This design was run with modified .lib files in place of the original ASAP7 PDK's. Gate delays, capacitances and power were changed (see the excerpt below), so these are not the results of the original ASAP7. The PDK's .lef, .gds and wire RC files are unchanged.

==> config.mk <==
export PLATFORM = asap7
export DESIGN_NAME = clk_gate_ctrl_flat
export DESIGN_NICKNAME = d
export VERILOG_FILES = /design/src/rtl/clk_gate_ctrl_if.sv /design/src/rtl/clk_gate_ctrl.sv /design/src/flat_wrapper.sv
export SDC_FILE = /design/constraint.sdc
export NUM_CORES = 1
export LEC_CHECK = 0
export ABC_AREA = 1
export BUFFER_PORTS_ARGS = -buffer_cell BUFx2_ASAP7_75t_R
export CORE_AREA = 1.2 1.2 5.3 5.5
export CORNER = TC
export CTS_CLUSTER_DIAMETER = 8
export CTS_CLUSTER_SIZE = 20
export DETAILED_ROUTE_END_ITERATION = 12
export DIE_AREA = 0 0 6.5 6.7
export PLACE_DENSITY = 0.7
export SETUP_SLACK_MARGIN = 40.0
export SYNTH_ARGS = -nofsm -noshare
export SYNTH_HDL_FRONTEND = slang
export SYNTH_SLANG_ARGS = --single-unit
export TC_NLDM_LIB_FILES = /design/modified/asap7sc7p5t_AO_RVT_TT_nldm_211120.lib /design/modified/asap7sc7p5t_INVBUF_RVT_TT_nldm_220122.lib /design/modified/asap7sc7p5t_OA_RVT_TT_nldm_211120.lib /design/modified/asap7sc7p5t_SIMPLE_RVT_TT_nldm_211120.lib /design/modified/asap7sc7p5t_SEQ_RVT_TT_nldm_220123.lib
==> constraint.sdc <==
# times in ps, capacitances in fF
create_clock -name clk -period 320 [get_ports clk]
set_input_delay 32 -clock clk [delete_from_list [all_inputs] [get_ports clk]]
set_output_delay 32 -clock clk [all_outputs]
set_load 0.5 [all_outputs]
==> src/rtl/clk_gate_ctrl_if.sv <==
// Request/activity/enable bundle shared by the system controller and the
// clock-gate enable controller.
interface clk_gate_ctrl_if;
  logic       req;
  logic       busy;
  logic       test_en;
  logic       clk_en;
  logic       clk_rdy;
  logic [1:0] gate_state;

  // Requester side: drives request, activity and test force, observes the gate.
  modport master (
    output req,
    output busy,
    output test_en,
    input  clk_en,
    input  clk_rdy,
    input  gate_state
  );

  // Controller side.
  modport slave (
    input  req,
    input  busy,
    input  test_en,
    output clk_en,
    output clk_rdy,
    output gate_state
  );
endinterface

==> src/rtl/clk_gate_ctrl.sv <==
// Clock-gate enable controller: wakes the gated domain on request, holds it
// while busy plus a hang-over interval, then switches the gate cell off.
module clk_gate_ctrl #(
  parameter int WAKE_CYCLES = 2,
  parameter int IDLE_CYCLES = 4,
  parameter int CNT_W       = 4
) (
  input  logic             clk,
  input  logic             rst,
  clk_gate_ctrl_if.slave   bus
);

  localparam logic [1:0] ST_OFF  = 2'b00;
  localparam logic [1:0] ST_WAKE = 2'b01;
  localparam logic [1:0] ST_ON   = 2'b10;
  localparam logic [1:0] ST_HOLD = 2'b11;

  localparam logic [CNT_W-1:0] WAKE_LOAD = CNT_W'(WAKE_CYCLES - 1);
  localparam logic [CNT_W-1:0] IDLE_LOAD = CNT_W'(IDLE_CYCLES - 1);
  localparam logic [CNT_W-1:0] CNT_ZERO  = '0;
  localparam logic [CNT_W-1:0] CNT_ONE   = CNT_W'(1);

  logic [1:0]       state_reg, state_next;
  logic [CNT_W-1:0] cnt_reg, cnt_next;
  logic             enable_reg, enable_next;
  logic             rdy_reg, rdy_next;
  logic             active;
  logic             cnt_done;

  assign active   = bus.req | bus.busy;
  assign cnt_done = (cnt_reg == CNT_ZERO);

  always_comb begin
    state_next = state_reg;
    cnt_next   = cnt_reg;
    unique case (state_reg)
      ST_OFF: begin
        // BUSY deliberately ignored here: only the requester may wake the domain.
        if (bus.req) begin
          state_next = ST_WAKE;
          cnt_next   = WAKE_LOAD;
        end
      end
      ST_WAKE: begin
        if (cnt_done) begin
          state_next = ST_ON;
        end else begin
          cnt_next = cnt_reg - CNT_ONE;
        end
      end
      ST_ON: begin
        if (!active) begin
          state_next = ST_HOLD;
          cnt_next   = IDLE_LOAD;
        end
      end
      ST_HOLD: begin
        // Renewed activity beats expiry, so the clock never blinks off.
        if (active) begin
          state_next = ST_ON;
        end else if (cnt_done) begin
          state_next = ST_OFF;
        end else begin
          cnt_next = cnt_reg - CNT_ONE;
        end
      end
      default: begin
        state_next = ST_OFF;
        cnt_next   = CNT_ZERO;
      end
    endcase
  end

  // Outputs are decoded from the next state so they flip on the same edge as the state.
  assign enable_next = (state_next != ST_OFF);
  assign rdy_next    = (state_next == ST_ON) || (state_next == ST_HOLD);

  always_ff @(posedge clk) begin
    if (rst) begin
      state_reg  <= ST_OFF;
      cnt_reg    <= CNT_ZERO;
      enable_reg <= 1'b0;
      rdy_reg    <= 1'b0;
    end else begin
      state_reg  <= state_next;
      cnt_reg    <= cnt_next;
      enable_reg <= enable_next;
      rdy_reg    <= rdy_next;
    end
  end

  // The test force is the only combinational term reaching the gate cell.
  assign bus.clk_en     = enable_reg | bus.test_en;
  assign bus.clk_rdy    = rdy_reg;
  assign bus.gate_state = state_reg;

endmodule
==> src/flat_wrapper.sv <==
// flat-port wrapper written by rule: the top's interface ports become plain ports
module clk_gate_ctrl_flat 
#(
  parameter int WAKE_CYCLES = 2,
  parameter int IDLE_CYCLES = 4,
  parameter int CNT_W       = 4
)
  (clk, rst, bus_req, bus_busy, bus_test_en, bus_clk_en, bus_clk_rdy, bus_gate_state);
  clk_gate_ctrl_if bus_i ();
  input  logic clk;
  input  logic rst;
  input wire logic [$bits(bus_i.req)-1:0] bus_req;
  input wire logic [$bits(bus_i.busy)-1:0] bus_busy;
  input wire logic [$bits(bus_i.test_en)-1:0] bus_test_en;
  output wire logic [$bits(bus_i.clk_en)-1:0] bus_clk_en;
  output wire logic [$bits(bus_i.clk_rdy)-1:0] bus_clk_rdy;
  output wire logic [$bits(bus_i.gate_state)-1:0] bus_gate_state;
  assign bus_i.req = bus_req;
  assign bus_i.busy = bus_busy;
  assign bus_i.test_en = bus_test_en;
  assign bus_clk_en = bus_i.clk_en;
  assign bus_clk_rdy = bus_i.clk_rdy;
  assign bus_gate_state = bus_i.gate_state;
  clk_gate_ctrl #(.WAKE_CYCLES(WAKE_CYCLES), .IDLE_CYCLES(IDLE_CYCLES), .CNT_W(CNT_W)) u_core (.clk(clk), .rst(rst), .bus(bus_i));
endmodule
==> asap7_excerpts/config.mk <==
# Excerpt of asap7/config.mk
# The design's config.mk overrides what is set with ?=.
export DONT_USE_CELLS          = *x1p*_ASAP7* *xp*_ASAP7*
export DONT_USE_CELLS          += SDF* ICG*
export IO_PLACER_H             ?= M4
export IO_PLACER_V             ?= M5
export PLACE_DENSITY ?= 0.60
export MIN_ROUTING_LAYER       ?= M2
export MIN_CLK_ROUTING_LAYER   ?= M4
export MAX_ROUTING_LAYER       ?= M7
==> asap7_excerpts/tech.lef <==
# Excerpt of asap7/lef/asap7_tech_1x_201209.lef
LAYER M1
  TYPE ROUTING ;
  DIRECTION VERTICAL ;
  PITCH 0.036 ;
  WIDTH 0.018 ;
END M1
LAYER M2
  TYPE ROUTING ;
  DIRECTION HORIZONTAL ;
  WIDTH 0.018 ;
  PITCH 0.045 0.036 ;
END M2
LAYER M3
  TYPE ROUTING ;
  DIRECTION VERTICAL ;
  PITCH 0.036 ;
  WIDTH 0.018 ;
END M3
LAYER M4
  TYPE ROUTING ;
  DIRECTION HORIZONTAL ;
  PITCH 0.048 ;
  WIDTH 0.024 ;
END M4
LAYER M5
  TYPE ROUTING ;
  DIRECTION VERTICAL ;
  PITCH 0.048 ;
  WIDTH 0.024 ;
END M5
LAYER M6
  TYPE ROUTING ;
  DIRECTION HORIZONTAL ;
  PITCH 0.064 ;
  WIDTH 0.032 ;
END M6
LAYER M7
  TYPE ROUTING ;
  DIRECTION VERTICAL ;
  PITCH 0.064 ;
  WIDTH 0.032 ;
  TYPE ROUTING ;
  DIRECTION VERTICAL ;
END M7
# Excerpt of asap7/lef/asap7sc7p5t_28_R_1x_220121a.lef
SITE asap7sc7p5t
  CLASS CORE ;
  SIZE 0.054 BY 0.270 ;
END asap7sc7p5t
==> asap7_excerpts/setRC.tcl <==
# Excerpt of asap7/setRC.tcl
# Resistance in kohm and capacitance in fF, per um of wire. Final timing uses extracted values instead.
set_layer_rc -layer M2 -resistance 4.62311E-02 -capacitance 1.84542E-01
set_layer_rc -layer M3 -resistance 3.63251E-02 -capacitance 1.53955E-01
set_layer_rc -layer M4 -resistance 2.03083E-02 -capacitance 1.89434E-01
set_layer_rc -layer M5 -resistance 1.93005E-02 -capacitance 1.71593E-01
set_layer_rc -layer M6 -resistance 1.18619E-02 -capacitance 1.76146E-01
set_layer_rc -layer M7 -resistance 1.25311E-02 -capacitance 1.47030E-01
set_wire_rc -signal -resistance 3.23151E-02 -capacitance 1.73323E-01
set_wire_rc -clock -resistance 5.13971E-02 -capacitance 1.44549E-01
==> asap7_excerpts/modified/cells.lib <==
/* Modified .lib (not the original ASAP7 values) */
/* An excerpt, not the whole library; the values are the modified ones that the flow read. It holds,
   for a selection of cell families, the type with the most instances after synthesis of run 1. It
   also covers part of the worst setup path after layout of run 1. Delay tables are given for some
   arcs of that path, cut to the rows and columns near its slews and loads. The other tables are
   samples, cut to their first index points. Units and nominal conditions, the same in each file,
   are given once. Other cells, attributes and tables are omitted. */
/* /design/modified/asap7sc7p5t_AO_RVT_TT_nldm_211120.lib (modified) */
library (asap7sc7p5t_AO_RVT_TT_nldm_211120) {
  delay_model : table_lookup;
  capacitive_load_unit (1,ff);
  leakage_power_unit : "1pW";
  time_unit : "1ps";
  voltage_unit : "1V";
  nom_voltage : 0.7;
  lu_table_template (delay_template_7x7_x1) {
    variable_1 : input_net_transition;
    variable_2 : total_output_net_capacitance;
  }
  cell (AOI21x1_ASAP7_75t_R) {
    area : 0.11664;
    leakage_power () {
      value : 77.445;
    }
    pin (Y) {
      direction : output;
      function : "(!A1 * !B) + (!A2 * !B)";
      timing () {
        related_pin : "A1";
        timing_sense : negative_unate;
        timing_type : combinational;
        cell_rise (delay_template_7x7_x1) {
          index_1 ("5, 10");
          index_2 ("0.36, 0.72, 1.44");
          values ( \
            "10.5267, 12.4953, 16.278", \
            "12.1335, 14.0835, 17.8888" \
          );
        }
      }
    }
    pin (A1) {
      direction : input;
      capacitance : 1.02352;
    }
    pin (A2) {
      direction : input;
      capacitance : 0.886226;
    }
    pin (B) {
      direction : input;
      capacitance : 1.04362;
    }
  }
}
/* /design/modified/asap7sc7p5t_INVBUF_RVT_TT_nldm_220122.lib (modified) */
library (asap7sc7p5t_INVBUF_RVT_TT_nldm_211120) {
  lu_table_template (delay_template_7x7_x1) {
    variable_1 : input_net_transition;
    variable_2 : total_output_net_capacitance;
  }
  cell (BUFx6f_ASAP7_75t_R) {
    area : 0.1458;
    leakage_power () {
      value : 245.563;
    }
    pin (Y) {
      direction : output;
      function : "A";
      timing () {
        related_pin : "A";
        timing_sense : positive_unate;
        timing_type : combinational;
        cell_rise (delay_template_7x7_x1) {
          index_1 ("20, 40");
          index_2 ("2.88, 5.76");
          values ( \
            "35.5059, 39.838", \
            "44.4785, 48.9433" \
          );
        }
      }
    }
    pin (A) {
      direction : input;
      capacitance : 0.998382;
    }
  }
  cell (INVx1_ASAP7_75t_R) {
    area : 0.04374;
    leakage_power () {
      value : 61.9021;
    }
    pin (Y) {
      direction : output;
      function : "!A";
    }
    pin (A) {
      direction : input;
      capacitance : 0.421551;
    }
  }
  cell (INVx8_ASAP7_75t_R) {
    area : 0.1458;
    pin (Y) {
      direction : output;
      function : "!A";
      timing () {
        related_pin : "A";
        timing_sense : negative_unate;
        timing_type : combinational;
        cell_rise (delay_template_7x7_x1) {
          index_1 ("20, 40, 80");
          index_2 ("5.76, 11.52");
          values ( \
            "16.3973, 21.9443", \
            "21.9781, 29.4327", \
            "29.3914, 39.6877" \
          );
        }
      }
    }
    pin (A) {
      direction : input;
      capacitance : 3.13519;
    }
  }
}
/* /design/modified/asap7sc7p5t_OA_RVT_TT_nldm_211120.lib (modified) */
library (asap7sc7p5t_OA_RVT_TT_nldm_211120) {
  lu_table_template (delay_template_7x7_x1) {
    variable_1 : input_net_transition;
    variable_2 : total_output_net_capacitance;
  }
  power_lut_template (power_template_7x7_x1) {
    variable_1 : input_transition_time;
    variable_2 : total_output_net_capacitance;
  }
  cell (OAI21x1_ASAP7_75t_R) {
    area : 0.11664;
    leakage_power () {
      value : 180.71;
    }
    pin (Y) {
      direction : output;
      function : "(!A1 * !A2) + (!B)";
      timing () {
        related_pin : "A1";
        timing_sense : negative_unate;
        timing_type : combinational;
        cell_rise (delay_template_7x7_x1) {
          index_1 ("5, 10");
          index_2 ("0.72, 1.44");
          values ( \
            "10.6415, 13.5768", \
            "12.2041, 15.1688" \
          );
        }
      }
      internal_power () {
        related_pin : "B";
        when : "(!A1 * A2)";
        rise_power (power_template_7x7_x1) {
          index_1 ("5, 10");
          index_2 ("0.72, 1.44, 2.88");
          values ( \
            "0.329816, 0.333358, 0.33905", \
            "0.320209, 0.326624, 0.328956" \
          );
        }
      }
    }
    pin (A1) {
      direction : input;
      capacitance : 1.04566;
    }
    pin (A2) {
      direction : input;
      capacitance : 0.895347;
    }
    pin (B) {
      direction : input;
      capacitance : 1.17565;
    }
  }
}
/* /design/modified/asap7sc7p5t_SIMPLE_RVT_TT_nldm_211120.lib (modified) */
library (asap7sc7p5t_SIMPLE_RVT_TT_nldm_211120) {
  lu_table_template (delay_template_7x7_x1) {
    variable_1 : input_net_transition;
    variable_2 : total_output_net_capacitance;
  }
  power_lut_template (power_template_7x7_x1) {
    variable_1 : input_transition_time;
    variable_2 : total_output_net_capacitance;
  }
  cell (AND3x1_ASAP7_75t_R) {
    area : 0.08748;
    leakage_power () {
      value : 111.844;
    }
    pin (Y) {
      direction : output;
      function : "(A * B * C)";
      timing () {
        related_pin : "A";
        timing_sense : positive_unate;
        timing_type : combinational;
        cell_rise (delay_template_7x7_x1) {
          index_1 ("5, 10");
          index_2 ("0.72, 1.44");
          values ( \
            "21.6842, 25.4287", \
            "22.967, 26.7584" \
          );
        }
      }
    }
    pin (A) {
      direction : input;
      capacitance : 0.595653;
    }
    pin (B) {
      direction : input;
      capacitance : 0.558545;
    }
    pin (C) {
      direction : input;
      capacitance : 0.557813;
    }
  }
  cell (NAND2x1_ASAP7_75t_R) {
    area : 0.08748;
    leakage_power () {
      value : 89.4108;
    }
    pin (Y) {
      direction : output;
      function : "(!A) + (!B)";
      timing () {
        related_pin : "A";
        timing_sense : negative_unate;
        timing_type : combinational;
        cell_rise (delay_template_7x7_x1) {
          index_1 ("5, 10");
          index_2 ("0.72, 1.44, 2.88");
          values ( \
            "12.6601, 16.2764, 23.3298", \
            "14.7528, 18.4879, 25.5178" \
          );
        }
      }
    }
    pin (A) {
      direction : input;
      capacitance : 0.732735;
    }
    pin (B) {
      direction : input;
      capacitance : 0.732845;
    }
  }
  cell (NOR2x2_ASAP7_75t_R) {
    area : 0.1458;
    leakage_power () {
      value : 142.79;
    }
    pin (Y) {
      direction : output;
      function : "(!A * !B)";
      timing () {
        related_pin : "A";
        timing_sense : negative_unate;
        timing_type : combinational;
        cell_rise (delay_template_7x7_x1) {
          index_1 ("5, 10");
          index_2 ("1.44, 2.88, 5.76");
          values ( \
            "15.3623, 20.0739, 29.3439", \
            "17.819, 22.5612, 31.8774" \
          );
        }
      }
      internal_power () {
        related_pin : "B";
        rise_power (power_template_7x7_x1) {
          index_1 ("5, 10");
          index_2 ("1.44, 2.88, 5.76");
          values ( \
            "0.464771, 0.470944, 0.478792", \
            "0.4537, 0.464603, 0.474667" \
          );
        }
      }
    }
    pin (A) {
      direction : input;
      capacitance : 1.44809;
    }
    pin (B) {
      direction : input;
      capacitance : 1.53812;
    }
  }
  cell (XOR2x2_ASAP7_75t_R) {
    area : 0.16038;
    leakage_power () {
      value : 227.33;
    }
    pin (Y) {
      direction : output;
      function : "(A * !B) + (!A * B)";
      timing () {
        related_pin : "A";
        timing_sense : positive_unate;
        timing_type : combinational;
        when : "!B";
        cell_rise (delay_template_7x7_x1) {
          index_1 ("5, 10");
          index_2 ("1.44, 2.88");
          values ( \
            "22.6214, 26.4579", \
            "23.806, 27.6399" \
          );
        }
      }
    }
    pin (A) {
      direction : input;
      capacitance : 0.663003;
    }
    pin (B) {
      direction : input;
      capacitance : 0.699862;
    }
  }
}
/* /design/modified/asap7sc7p5t_SEQ_RVT_TT_nldm_220123.lib (modified) */
library (asap7sc7p5t_SEQ_RVT_TT_nldm_220123) {
  lu_table_template (delay_template_7x7) {
    variable_1 : input_net_transition;
    variable_2 : total_output_net_capacitance;
  }
  power_lut_template (passive_power_template_7x1) {
    variable_1 : input_transition_time;
  }
  cell (DFFHQNx1_ASAP7_75t_R) {
    area : 0.2916;
    leakage_power () {
      value : 142.437;
    }
    pin (QN) {
      direction : output;
      function : "IQN";
      timing () {
        related_pin : "CLK";
        timing_sense : non_unate;
        timing_type : rising_edge;
        cell_fall (delay_template_7x7) {
          index_1 ("20, 40");
          index_2 ("1.44, 2.88, 5.76");
          values ( \
            "86.7975, 99.7687, 119.159", \
            "95.5795, 108.548, 127.942" \
          );
        }
      }
    }
    pin (CLK) {
      direction : input;
      capacitance : 0.488978;
      internal_power () {
        when : "(!D * !QN)";
        fall_power (passive_power_template_7x1) {
          index_1 ("5, 10, 20");
          values ( \
            "0.522192, 0.519069, 0.5137" \
          );
        }
      }
    }
    pin (D) {
      direction : input;
      capacitance : 0.575587;
    }
    ff (IQN,IQNN) {
      clocked_on : "CLK";
      next_state : "!D";
    }
  }
}
(results with the modified .lib)
## Use of the excerpt's cells after synthesis of run 1

Cells by type:

| cell type | number | area (µm²) |
|---|---|---|
| INVx1 | 10 | 0.437 |
| OAI21x1 | 9 | 1.050 |
| DFFHQNx1 | 7 | 2.041 |
| NOR2x2 | 4 | 0.583 |
| AND3x1 | 4 | 0.350 |
| NAND2x1 | 4 | 0.350 |
| XOR2x2 | 1 | 0.160 |
| BUFx6f | 1 | 0.146 |
| INVx8 | 1 | 0.146 |
| AOI21x1 | 1 | 0.117 |
| types not in the excerpt (6) | 10 | 1.181 |
| all cells | 52 | 6.561 |

## Slew, load and delay along the final worst setup path of run 1

Extracted parasitics: loads include the wires, and delays are computed at the effective capacitance, not at the whole load.

- Path type: reg2out
- Launch clock arrival: 70.6 ps

Arcs:

| cell type | pins | edge in and out | input wire delay (ps) | input transition (ps) | fanout | load (fF) | cell delay (ps) |
|---|---|---|---|---|---|---|---|
| DFFHQNx1 | CLK->QN | rise->fall | 0.0 | 28.2 | 2 | 3.80 | 109.5 |
| INVx8 | A->Y | fall->rise | 0.3 | 65.6 | 4 | 4.18 | 24.1 |
| BUFx6f | A->Y | rise->rise | 0.4 | 27.3 | 1 | 0.72 | 35.5 |

- Data arrival time: 240.4 ps
- Data required time: 288.0 ps
- Path slack: 47.6 ps

(results with the modified .lib)
==> results of run 1 <==
[placed cells by master, fill, tap and decap left out, types with 2 or more instances in the layout]
cell | synthesis | final
AND3x1_ASAP7_75t_R | 4 | 4
INVx1_ASAP7_75t_R | 10 | 9
NOR2x2_ASAP7_75t_R | 4 | 4
BUFx3_ASAP7_75t_R | 0 | 3
NAND2x1_ASAP7_75t_R | 4 | 4
NAND2x2_ASAP7_75t_R | 2 | 2
BUFx2_ASAP7_75t_R | 1 | 10
OAI21x1_ASAP7_75t_R | 9 | 9
DFFHQNx1_ASAP7_75t_R | 7 | 7
NAND3x1_ASAP7_75t_R | 2 | 2
AND2x2_ASAP7_75t_R | 3 | 3
[cell usage after synthesis, drive strengths merged]
library cell / n / area share, %
NAND2: 6 / 9.8
AOI21: 1 / 1.8
AND3: 4 / 5.3
OAI21: 9 / 16
XOR2: 1 / 2.4
BUF: 2 / 3.3
NAND3: 2 / 4.9
NOR2: 4 / 8.9
AND2: 4 / 6.2
INV: 11 / 8.9
DFFHQN: 7 / 31
AO21: 1 / 1.3
[final cells by class]
| cell class | count | area (sq um) |
|---|---|---|
| Fill cell | 102 | 8.03 |
| Multi-Input combinational cell | 32 | 3.72 |
| Sequential cell | 7 | 2.04 |
| Tap cell | 30 | 0.875 |
| Timing Repair Buffer | 10 | 0.831 |
| Inverter | 11 | 0.598 |
| Clock buffer | 4 | 0.306 |
[worst min-delay path, cell delays in order]
cell	delay (ps)
BUFx2_ASAP7_75t_R	26
AO21x1_ASAP7_75t_R	27
OAI21x1_ASAP7_75t_R	12
[logic make-up (layout without fill, tap and decap cells)]
family	Yosys count	after routing	share of synthesized area, %
and+or+nand+nor	20	20	35.1
AOI/OAI and AO/OA	11	11	19.1
xor gates and xnor gates	1	1	2.44
DFF	7	7	31.1
buffers and inverters	13	25	12.2
[routing by layer]
metal	GRT usage (%)	part of all wire (%)	vias to the layer above
M6	0	0	0
M4	1.36	8.5	8
M3	5.26	39	16
M7	0	0	-
M1	-	-	183
M2	6.55	45	217
M5	2.47	5.3	0
[power by group]
group          switching, mW  internal (mW)
sequential           0.00535         0.0317
combinational         0.0247         0.0263
clock                0.00971         0.0157
total                 0.0398         0.0737
[what timing repair did]
action,in CTS,in global routing
gates resized for setup,0,4
endpoints found under the setup margin,2,3
cloned,0,0
setup buffers,1,0
[stage by stage]
stage / setup WS (ps) / cell area [sq um] / utilization (%) / hold WS [ps] / std cells
after floorplan: 49.1 / 6.56 / - / 48.9 / 52
after global routing: 39.1 / 8.37 / 51.0 / 1.26 / 94
after detailed placement: 57.1 / 7.89 / 48.1 / 84.0 / 89
after global placement: 58.7 / 7.89 / 48.1 / 82.8 / 89
after CTS: 42.9 / 8.28 / 50.5 / 1.61 / 94
final: 47.6 / 8.37 / 51.0 / 0.861 / 94
[worst max-delay path by stage]
stage / startpoint / end / slack (ps) / depth (start not counted)
after global placement: u_core.bus.gate_state[0] / u_core.cnt_reg[0] / 59 / 6
after floorplan: u_core.bus.gate_state[0] / u_core.cnt_reg[0] / 49 / 7
after global routing: u_core.bus.clk_rdy / u_core.cnt_reg[0] / 39 / 6
after detailed placement: u_core.bus.gate_state[0] / u_core.cnt_reg[0] / 57 / 6
final: u_core.bus.gate_state[0] / bus_gate_state[0] / 48 / 2
after CTS: u_core.bus.clk_rdy / bus_gate_state[1] / 43 / 2
==> run_results.csv, run 1 <==
group,metric,value,unit
synthesis,number_of_warnings_reported_in_the_yosys_synthesis_log,1,
routing,routed_wire_length,94,um
setup_path,critical_path_arrival,240,ps
setup_path,regToRegSetupSlack,49,ps
final_layout,final_net_count,70,
routing,detailroute.wirelength.m4,8,um
routing,drc_errors,0,
sta,hold_violation_total_from_the_final_report,0,
routing,route.detailed.wl_per_inst,1.00,um
sta,min_period_over_period,85.1,%
synthesis,post_synth_inst_count,52,
sta,grt_setup_unrepaired,"true",
power_and_ir_drop,power_per_cell_area,13600,mW/mm^2
run,cap_violations,0,
setup_path,crit_family,"flip-flops",
final_layout,largest_register_ffs,4,
global_routing,first_pass_grt_wire_length,161,um
power_and_ir_drop,p_leak,5.62,nW
cts,cts_hold_repair.buffers,0,
worst_hold_path,hold_end,"u_core.enable_reg",
die,floorplan.rows,15,
setup_path,worstReg2RegStart,"u_core.bus.clk_rdy",
setup_path,ff2ff_path_depth,6,
setup_path,cp.required,288,ps
sta,skew,3.63,ps
final_layout,area_growth_syn_to_layout,27.6,%
cts,clock_latency,71,ps
setup_path,crit_path_cell_trace,"INVx8 -> BUFx6f",
sta,fin_tns_setup,0,ps
cts,ctsHtreeMaxLevel,1,
setup_path,criticalPathCategory,"flip-flop to primary output",
routing,vias_per_cell,4.51,
sta,final-max-slew-violation-count,0,
worst_hold_path,hold-path-cell-count,3,
placed_design,routabilityCongestion,0.448,
die,design.die.area,43.6,sq um
sta,setup_violations,0,
synthesis,sequential_to_total_area_share_from_yosys_stat,31.1,%
setup_path,critical_path.reg2reg.endpoint,"u_core.cnt_reg[0]",
routing,final_antenna_net_count,0,
routing,drt_pre_antenna_iters,2,
setup_path,endpoint_kind,"primary output",
synthesis,synth-seq-cells,7,
die,die_w,6.50,um
synthesis,mappedNetlistNets,57,
synthesis,synth_area,6.56,sq um
final_layout,antenna_cells,0,
setup_path,cp_slowest_cell,"DFFHQNx1_ASAP7_75t_R",
setup_path,crit_path_max_fanout,4,
die,top_level_ports,9,
synthesis,syn_avg_cell_area,0.126,sq um
placed_design,hpwlAfterDp,78.2,um
sta,achievable-frequency,3670,MHz
routing,drt_iter0_drc,5,
cts,cts_root_buffer,"BUFx2_ASAP7_75t_R",
run_status,run_status,"complete, no violations",
global_routing,grt_pass1_vias,422,
global_routing,global_route.usage.total,3.14,%
setup_path,worst_path_largest_cell_delay,109,ps
global_routing,overflow,0,
sta,max_slew_margin,75.4,%
sta,finalWorstPathRequiredPeriod,272,ps
power_and_ir_drop,worst_vdd_ir,0.00245,V
global_routing,grt_max_degree,7,
final_layout,post_route_cells_drive_above_1_share,42.2,%
cts,tritoncts.num_buffers,3,
power_and_ir_drop,design_power,0.114,mW
die,coreArea,16.4,sq um
worst_hold_path,hold_path.startpoint,"rst",
cts,worst_setup_hold_path_clk_slew,28,ps
synthesis,synth_cell_types,16,
cts,cts_sinks,7,
cts,cts_tree,"built",
routing,m2Wirelength,42,um
worst_hold_path,hold_class,"input port to flip-flop",
routing,route.vias.total,424,
placed_design,port-buffer-count,8,
cts,cts_buffer_depth,2,
routing,routed-wl-m3,37,um
die,floorplan.initialDensity,40.0,%
die,fp.dieH,6.70,um
setup_path,critical_path_buffers_and_inverters,2,
setup_path,setup.worst_path.start_class,"flip-flop",
sta,worstMarginPinSlew,78.7,ps
(Power assumes the default switching activity.)
==> run 2, diff against run 1 <==
Settings changed: ABC_AREA 1 to not set, PLACE_DENSITY 0.7 to 0.66.
(results with the modified .lib)
==> run_results.csv, run 2 <==
group,metric,value,unit
sta,worstMarginPinSlew,61.7,ps
synthesis,synth.most_common_cell,"DFFHQNx1_ASAP7_75t_R",
placed_design,hpwlAfterDp,66.1,um
sta,skew,3.86,ps
power_and_ir_drop,worst_vdd_ir,0.00276,V
cts,worst_setup_hold_path_clk_slew,29,ps
sta,hold_violation_total_from_the_final_report,0,
synthesis,post_synth_inst_count,45,
setup_path,ff2ff_path_depth,5,
synthesis,ys_async_sr_fraction,0,%
synthesis,synth_largest_area_cell,"DFFHQNx1_ASAP7_75t_R",
synthesis,number_of_warnings_reported_in_the_yosys_synthesis_log,1,
die,top_level_ports,9,
routing,final_antenna_net_count,0,
sta,fin_tns_setup,0,ps
final_layout,area_growth_syn_to_layout,32.4,%
die,coreArea,16.4,sq um
placed_design,routabilityCongestion,0.452,
run_status,run_status,"complete, no violations",
die,fp.dieH,6.70,um
power_and_ir_drop,design_power,0.106,mW
final_layout,fin_area,7.98,sq um
final_layout,largest_register_ffs,4,
sta,final-max-slew-violation-count,0,
final_layout,antenna_cells,0,
setup_path,criticalPathCategory,"flip-flop to flip-flop",
setup_path,setup.worst_path.start_class,"flip-flop",
placed_design,dpl_cell_area,6.82,sq um
sta,worst_hold_slack,10.8,ps
final_layout,post_route_cells_drive_above_1_share,57.4,%
sta,grt_setup_unrepaired,"true",
die,floorplan.rows,15,
power_and_ir_drop,power_report.internal_total,0.0746,mW
routing,routed-wl-m3,42,um
cts,cts_sinks,7,
cts,cts_tree,"built",
routing,route.detailed.wl_per_inst,1.03,um
routing,drc_errors,0,
worst_hold_path,hold_class,"input port to flip-flop",
power_and_ir_drop,power_per_cell_area,13300,mW/mm^2
synthesis,synth_top_cells_by_count,"DFFHQNx1_ASAP7_75t_R, INVx1_ASAP7_75t_R, BUFx6f_ASAP7_75t_R",
power_and_ir_drop,share_of_power_burned_in_combinational_logic,44.4,%
synthesis,synth_cell_types,22,
global_routing,grt_pass1_vias,430,
routing,drt_iter0_drc,7,
final_layout,layout.cells.most_common,"BUFx2_ASAP7_75t_R",
power_and_ir_drop,total_switching_power,0.0314,mW
global_routing,first_pass_grt_wire_length,164,um
global_routing,overflow,0,
power_and_ir_drop,p_leak,5.44,nW
sta,max_slew_margin,80.7,%
synthesis,synth-seq-cells,7,
setup_path,critical_path_arrival,340,ps
final_layout,fin_util,48.6,%
routing,m2Wirelength,37,um
synthesis,post_synth_main_area_contributors,"DFFHQNx1_ASAP7_75t_R, BUFx6f_ASAP7_75t_R, OA21x2_ASAP7_75t_R, NAND3x2_ASAP7_75t_R, AND3x1_ASAP7_75t_R",
cts,cts_root_buffer,"BUFx2_ASAP7_75t_R",
final_layout,final_net_count,67,
global_routing,grt_max_degree,8,
sta,achievable-frequency,3500,MHz
setup_path,endpoint_kind,"flip-flop",
die,floorplan.initialDensity,36.7,%
sta,min_period_over_period,89.3,%
setup_path,crit_path_max_fanout,7,
run,cap_violations,0,
sta,finalWorstPathRequiredPeriod,286,ps
global_routing,global_route.usage.total,3.06,%
routing,detailroute.wirelength.m4,6,um
synthesis,synth_area,6.02,sq um
power_and_ir_drop,power.switching_fraction,29.6,%
synthesis,sequential_to_total_area_share_from_yosys_stat,33.9,%
power_and_ir_drop,p_seq_share,31.5,%
routing,vias_per_cell,4.51,
die,die_w,6.50,um
synthesis,mappedNetlistNets,50,
routing,drt_pre_antenna_iters,3,
power_and_ir_drop,clockPowerShare,24.2,%
synthesis,yosys.area.top_type_share,33.9,%
cts,tritoncts.num_buffers,3,
cts,ctsHtreeMaxLevel,1,
synthesis,dominantRegCellSynth,"DFFHQNx1_ASAP7_75t_R",
synthesis,syn_avg_cell_area,0.134,sq um
cts,cts_buffer_depth,2,
die,design.die.area,43.6,sq um
final_layout,layout.cells.most_common_list,"BUFx2_ASAP7_75t_R, BUFx3_ASAP7_75t_R, DFFHQNx1_ASAP7_75t_R",
routing,route.vias.total,410,
placed_design,port-buffer-count,8,
setup_path,cp.required,374,ps
cts,clock_latency,70,ps
worst_hold_path,hold-path-cell-count,3,
routing,routed_wire_length,94,um
sta,setup_violations,0,
-- run 2: cell count changes after synthesis, sizes merged, moves of 2 or more --
cell   previous run  this run
NOR2              4         2
OA211             0         2
OA21              0         3
AND2              4         1
NAND2             6         3
INV              11         7
BUF               2         5
OAI21             9         2
-- run 2: kinds of logic (layout without fill, tap and decap cells) --
group | Yosys count | after routing | share of synthesized area (%)
flops | 7 | 7 | 33.9
compound gates | 11 | 11 | 21.1
simple gates | 14 | 14 | 26.2
xor+xnor | 1 | 1 | 2.66
buf+inv | 12 | 28 | 16.2
-- run 2: cell type report --
cell class | count | area (sq um)
Clock buffer | 4 | 0.306
Sequential cell | 7 | 2.04
Tap cell | 30 | 0.875
Fill cell | 80 | 8.43
Inverter | 7 | 0.335
Timing Repair Buffer | 17 | 1.41
Multi-Input combinational cell | 26 | 3.00
-- run 2: power groups by stage --
stage | logic, mW | clock network (mW) | registers [mW]
detailed placement | 0.0347 | 0 | 0.0359
global placement | 0.0351 | 0 | 0.0358
finish | 0.0470 | 0.0256 | 0.0334
CTS | 0.0425 | 0.0258 | 0.0332
global route | 0.0495 | 0.0271 | 0.0337
floorplan | 0.0415 | 0 | 0.0339
-- run 2: path summary, 6_finish.rpt --
path | slack, ps | from | to
max | 34 | u_core.bus.clk_rdy | u_core.cnt_reg[2]
min | 11 | rst | u_core.bus.clk_rdy
max reg2reg | 34 | u_core.bus.clk_rdy | u_core.cnt_reg[2]
min reg2reg | 103 | u_core.cnt_reg[2] | u_core.cnt_reg[2]
-- run 2: worst max-delay path, cell delays in order, from the launching register on --
cell,delay (ps)
DFFHQNx1_ASAP7_75t_R,103
BUFx6f_ASAP7_75t_R,53
NAND2x2_ASAP7_75t_R,16
OA22x2_ASAP7_75t_R,37
AND4x2_ASAP7_75t_R,37
OA21x2_ASAP7_75t_R,22
-- run 2: through the flow --
stage                     setup WS [ps]  std cells
after floorplan                    12.5         45
after global placement             49.1         78
after detailed placement           44.1         78
after CTS                          38.5         88
after global routing               28.2         91
final                              34.3         91
-- run 2: per-layer routing --
metal	part of all wire [%]	track usage [%]	vias up
M7	0	0	-
M6	0	0	0
M5	7.4	2.16	0
M4	6.4	1.45	10
M3	45	5.34	14
M2	39	6.26	208
M1	-	-	178
-- run 2: timing repair --
item,CTS,global route
hold buffers,2,0
resized for setup,0,2
pin swaps,0,2
endpoints found under the hold margin,2,0
setup buffers,4,3
endpoints found under the setup margin,3,6
==> run 3, diff against run 2 <==
Settings changed: PLACE_DENSITY 0.66 to not set, TNS_END_PERCENT set to 1.
(results with the modified .lib)
==> run_results.csv, run 3 (same netlist as run 2, synthesis figures left out) <==
group,metric,value,unit
routing,route.vias.total,388,
cts,ctsHtreeMaxLevel,1,
sta,skew,3.75,ps
sta,setup_violations,0,
sta,hold_violation_total_from_the_final_report,0,
die,floorplan.rows,15,
placed_design,routabilityCongestion,0.448,
sta,grt_setup_unrepaired,"true",
routing,final_antenna_net_count,0,
final_layout,post_route_cells_drive_above_1_share,52.6,%
setup_path,endpoint_kind,"flip-flop",
run,cap_violations,0,
routing,drt_iter0_drc,0,
routing,route.detailed.wl_per_inst,1.01,um
run_status,run_status,"complete, no violations",
sta,final-max-slew-violation-count,0,
placed_design,port-buffer-count,8,
die,coreArea,16.4,sq um
final_layout,largest_register_ffs,4,
routing,vias_per_cell,4.46,
cts,cts_sinks,7,
routing,m2Wirelength,37,um
final_layout,layout.cells.most_common_list,"BUFx2_ASAP7_75t_R, DFFHQNx1_ASAP7_75t_R, INVx1_ASAP7_75t_R",
routing,routed-wl-m3,39,um
global_routing,global_route.usage.total,2.84,%
sta,worstMarginPinSlew,62.5,ps
final_layout,antenna_cells,0,
die,top_level_ports,9,
sta,min_period_over_period,86.9,%
sta,max_slew_margin,80.5,%
placed_design,numPlacedInstances,78,
global_routing,grt_pass1_vias,409,
setup_path,criticalPathCategory,"flip-flop to flip-flop",
setup_path,cp.required,374,ps
routing,routed_wire_length,88,um
sta,fin_tns_setup,0,ps
power_and_ir_drop,power_per_cell_area,13100,mW/mm^2
final_layout,final_net_count,63,
die,design.die.area,43.6,sq um
power_and_ir_drop,design_power,0.0985,mW
worst_hold_path,hold_class,"input port to flip-flop",
routing,drt_pre_antenna_iters,1,
cts,tritoncts.num_buffers,3,
cts,cts_tree,"built",
placed_design,hpwlAfterDp,66.5,um
global_routing,first_pass_grt_wire_length,151,um
setup_path,critical_path_arrival,332,ps
sta,finalWorstPathRequiredPeriod,278,ps
final_layout,area_growth_syn_to_layout,25.2,%
cts,postCtsResizedCells,0,
power_and_ir_drop,p_leak,4.93,nW
cts,cts_buffer_depth,2,
final_layout,fin_area,7.54,sq um
die,die_w,6.50,um
placed_design,dpl_cell_area,6.82,sq um
global_routing,grt_max_degree,8,
die,fp.dieH,6.70,um
power_and_ir_drop,worst_vdd_ir,0.00275,V
sta,achievable-frequency,3600,MHz
final_layout,finalNonFillerCells,87,
setup_path,crit_path_max_fanout,7,
die,floorplan.initialDensity,36.7,%
routing,detailroute.wirelength.m4,5,um
routing,drc_errors,0,
cts,clock_latency,70,ps
setup_path,setup.worst_path.start_class,"flip-flop",
cts,worst_setup_hold_path_clk_slew,28,ps
global_routing,overflow,0,
cts,cts_root_buffer,"BUFx2_ASAP7_75t_R",
final_layout,layout.cells.most_common,"BUFx2_ASAP7_75t_R",
-- run 3: per-stage QoR --
| stage | utilization [%] | worst slack (ps) | hold slack (ps) |
|---|---|---|---|
| after floorplan | - | 12.5 | 24.5 |
| after global placement | 41.6 | 49.3 | 62.7 |
| after detailed placement | 41.6 | 44.8 | 62.7 |
| after CTS | 45.4 | 23.3 | 9.88 |
| after global routing | 46.0 | 33.1 | 11.9 |
| final | 46.0 | 41.8 | 11.3 |
-- run 3: layer usage --
layer | track usage [%] | share of wire, % | vias up
M5 | 1.95 | 6.8 | 0
M2 | 5.38 | 42 | 192
M6 | 0 | 0 | 0
M4 | 1.36 | 5.7 | 10
M7 | 0 | 0 | -
M3 | 5.34 | 44 | 16
M1 | - | - | 170
-- run 3: cell type report --
cell class                      instances  area, sq um
Clock buffer                            4        0.306
Fill cell                              85         8.86
Tap cell                               30        0.875
Inverter                                7        0.321
Multi-Input combinational cell         26         3.00
Timing Repair Buffer                   13        0.991
Sequential cell                         7         2.04
-- run 3: report_power, final --
group | switching, mW | internal, mW | total [mW]
clock network | 0.00947 | 0.0157 | 0.0252
logic | 0.0168 | 0.0236 | 0.0404
registers | 0.00322 | 0.0296 | 0.0328
-- run 3: worst paths after layout --
path                                           end  depth (start not counted)  slack, ps                startpoint
worst min-delay path            u_core.bus.clk_rdy                          3         11                       rst
worst max register to register   u_core.cnt_reg[2]                          5         42  u_core.bus.gate_state[0]
worst min register to register   u_core.cnt_reg[2]                          2        103         u_core.cnt_reg[2]
worst max-delay path             u_core.cnt_reg[2]                          5         42  u_core.bus.gate_state[0]
-- run 3: critical path, stage by stage, from the launching register on --
cell	delay, ps
DFFHQNx1_ASAP7_75t_R	90
BUFx3_ASAP7_75t_R	56
NAND2x2_ASAP7_75t_R	20
OA22x2_ASAP7_75t_R	36
AND4x2_ASAP7_75t_R	37
OA21x2_ASAP7_75t_R	22
-- run 3: timing repair --
| item | 4_1_cts | 5_1_grt |
|---|---|---|
| hold endpoints to repair | 2 | 0 |
| setup buffers | 2 | 1 |
| pin swaps | 0 | 0 |
| setup endpoints to repair | 3 | 5 |
| hold buffers | 2 | 0 |
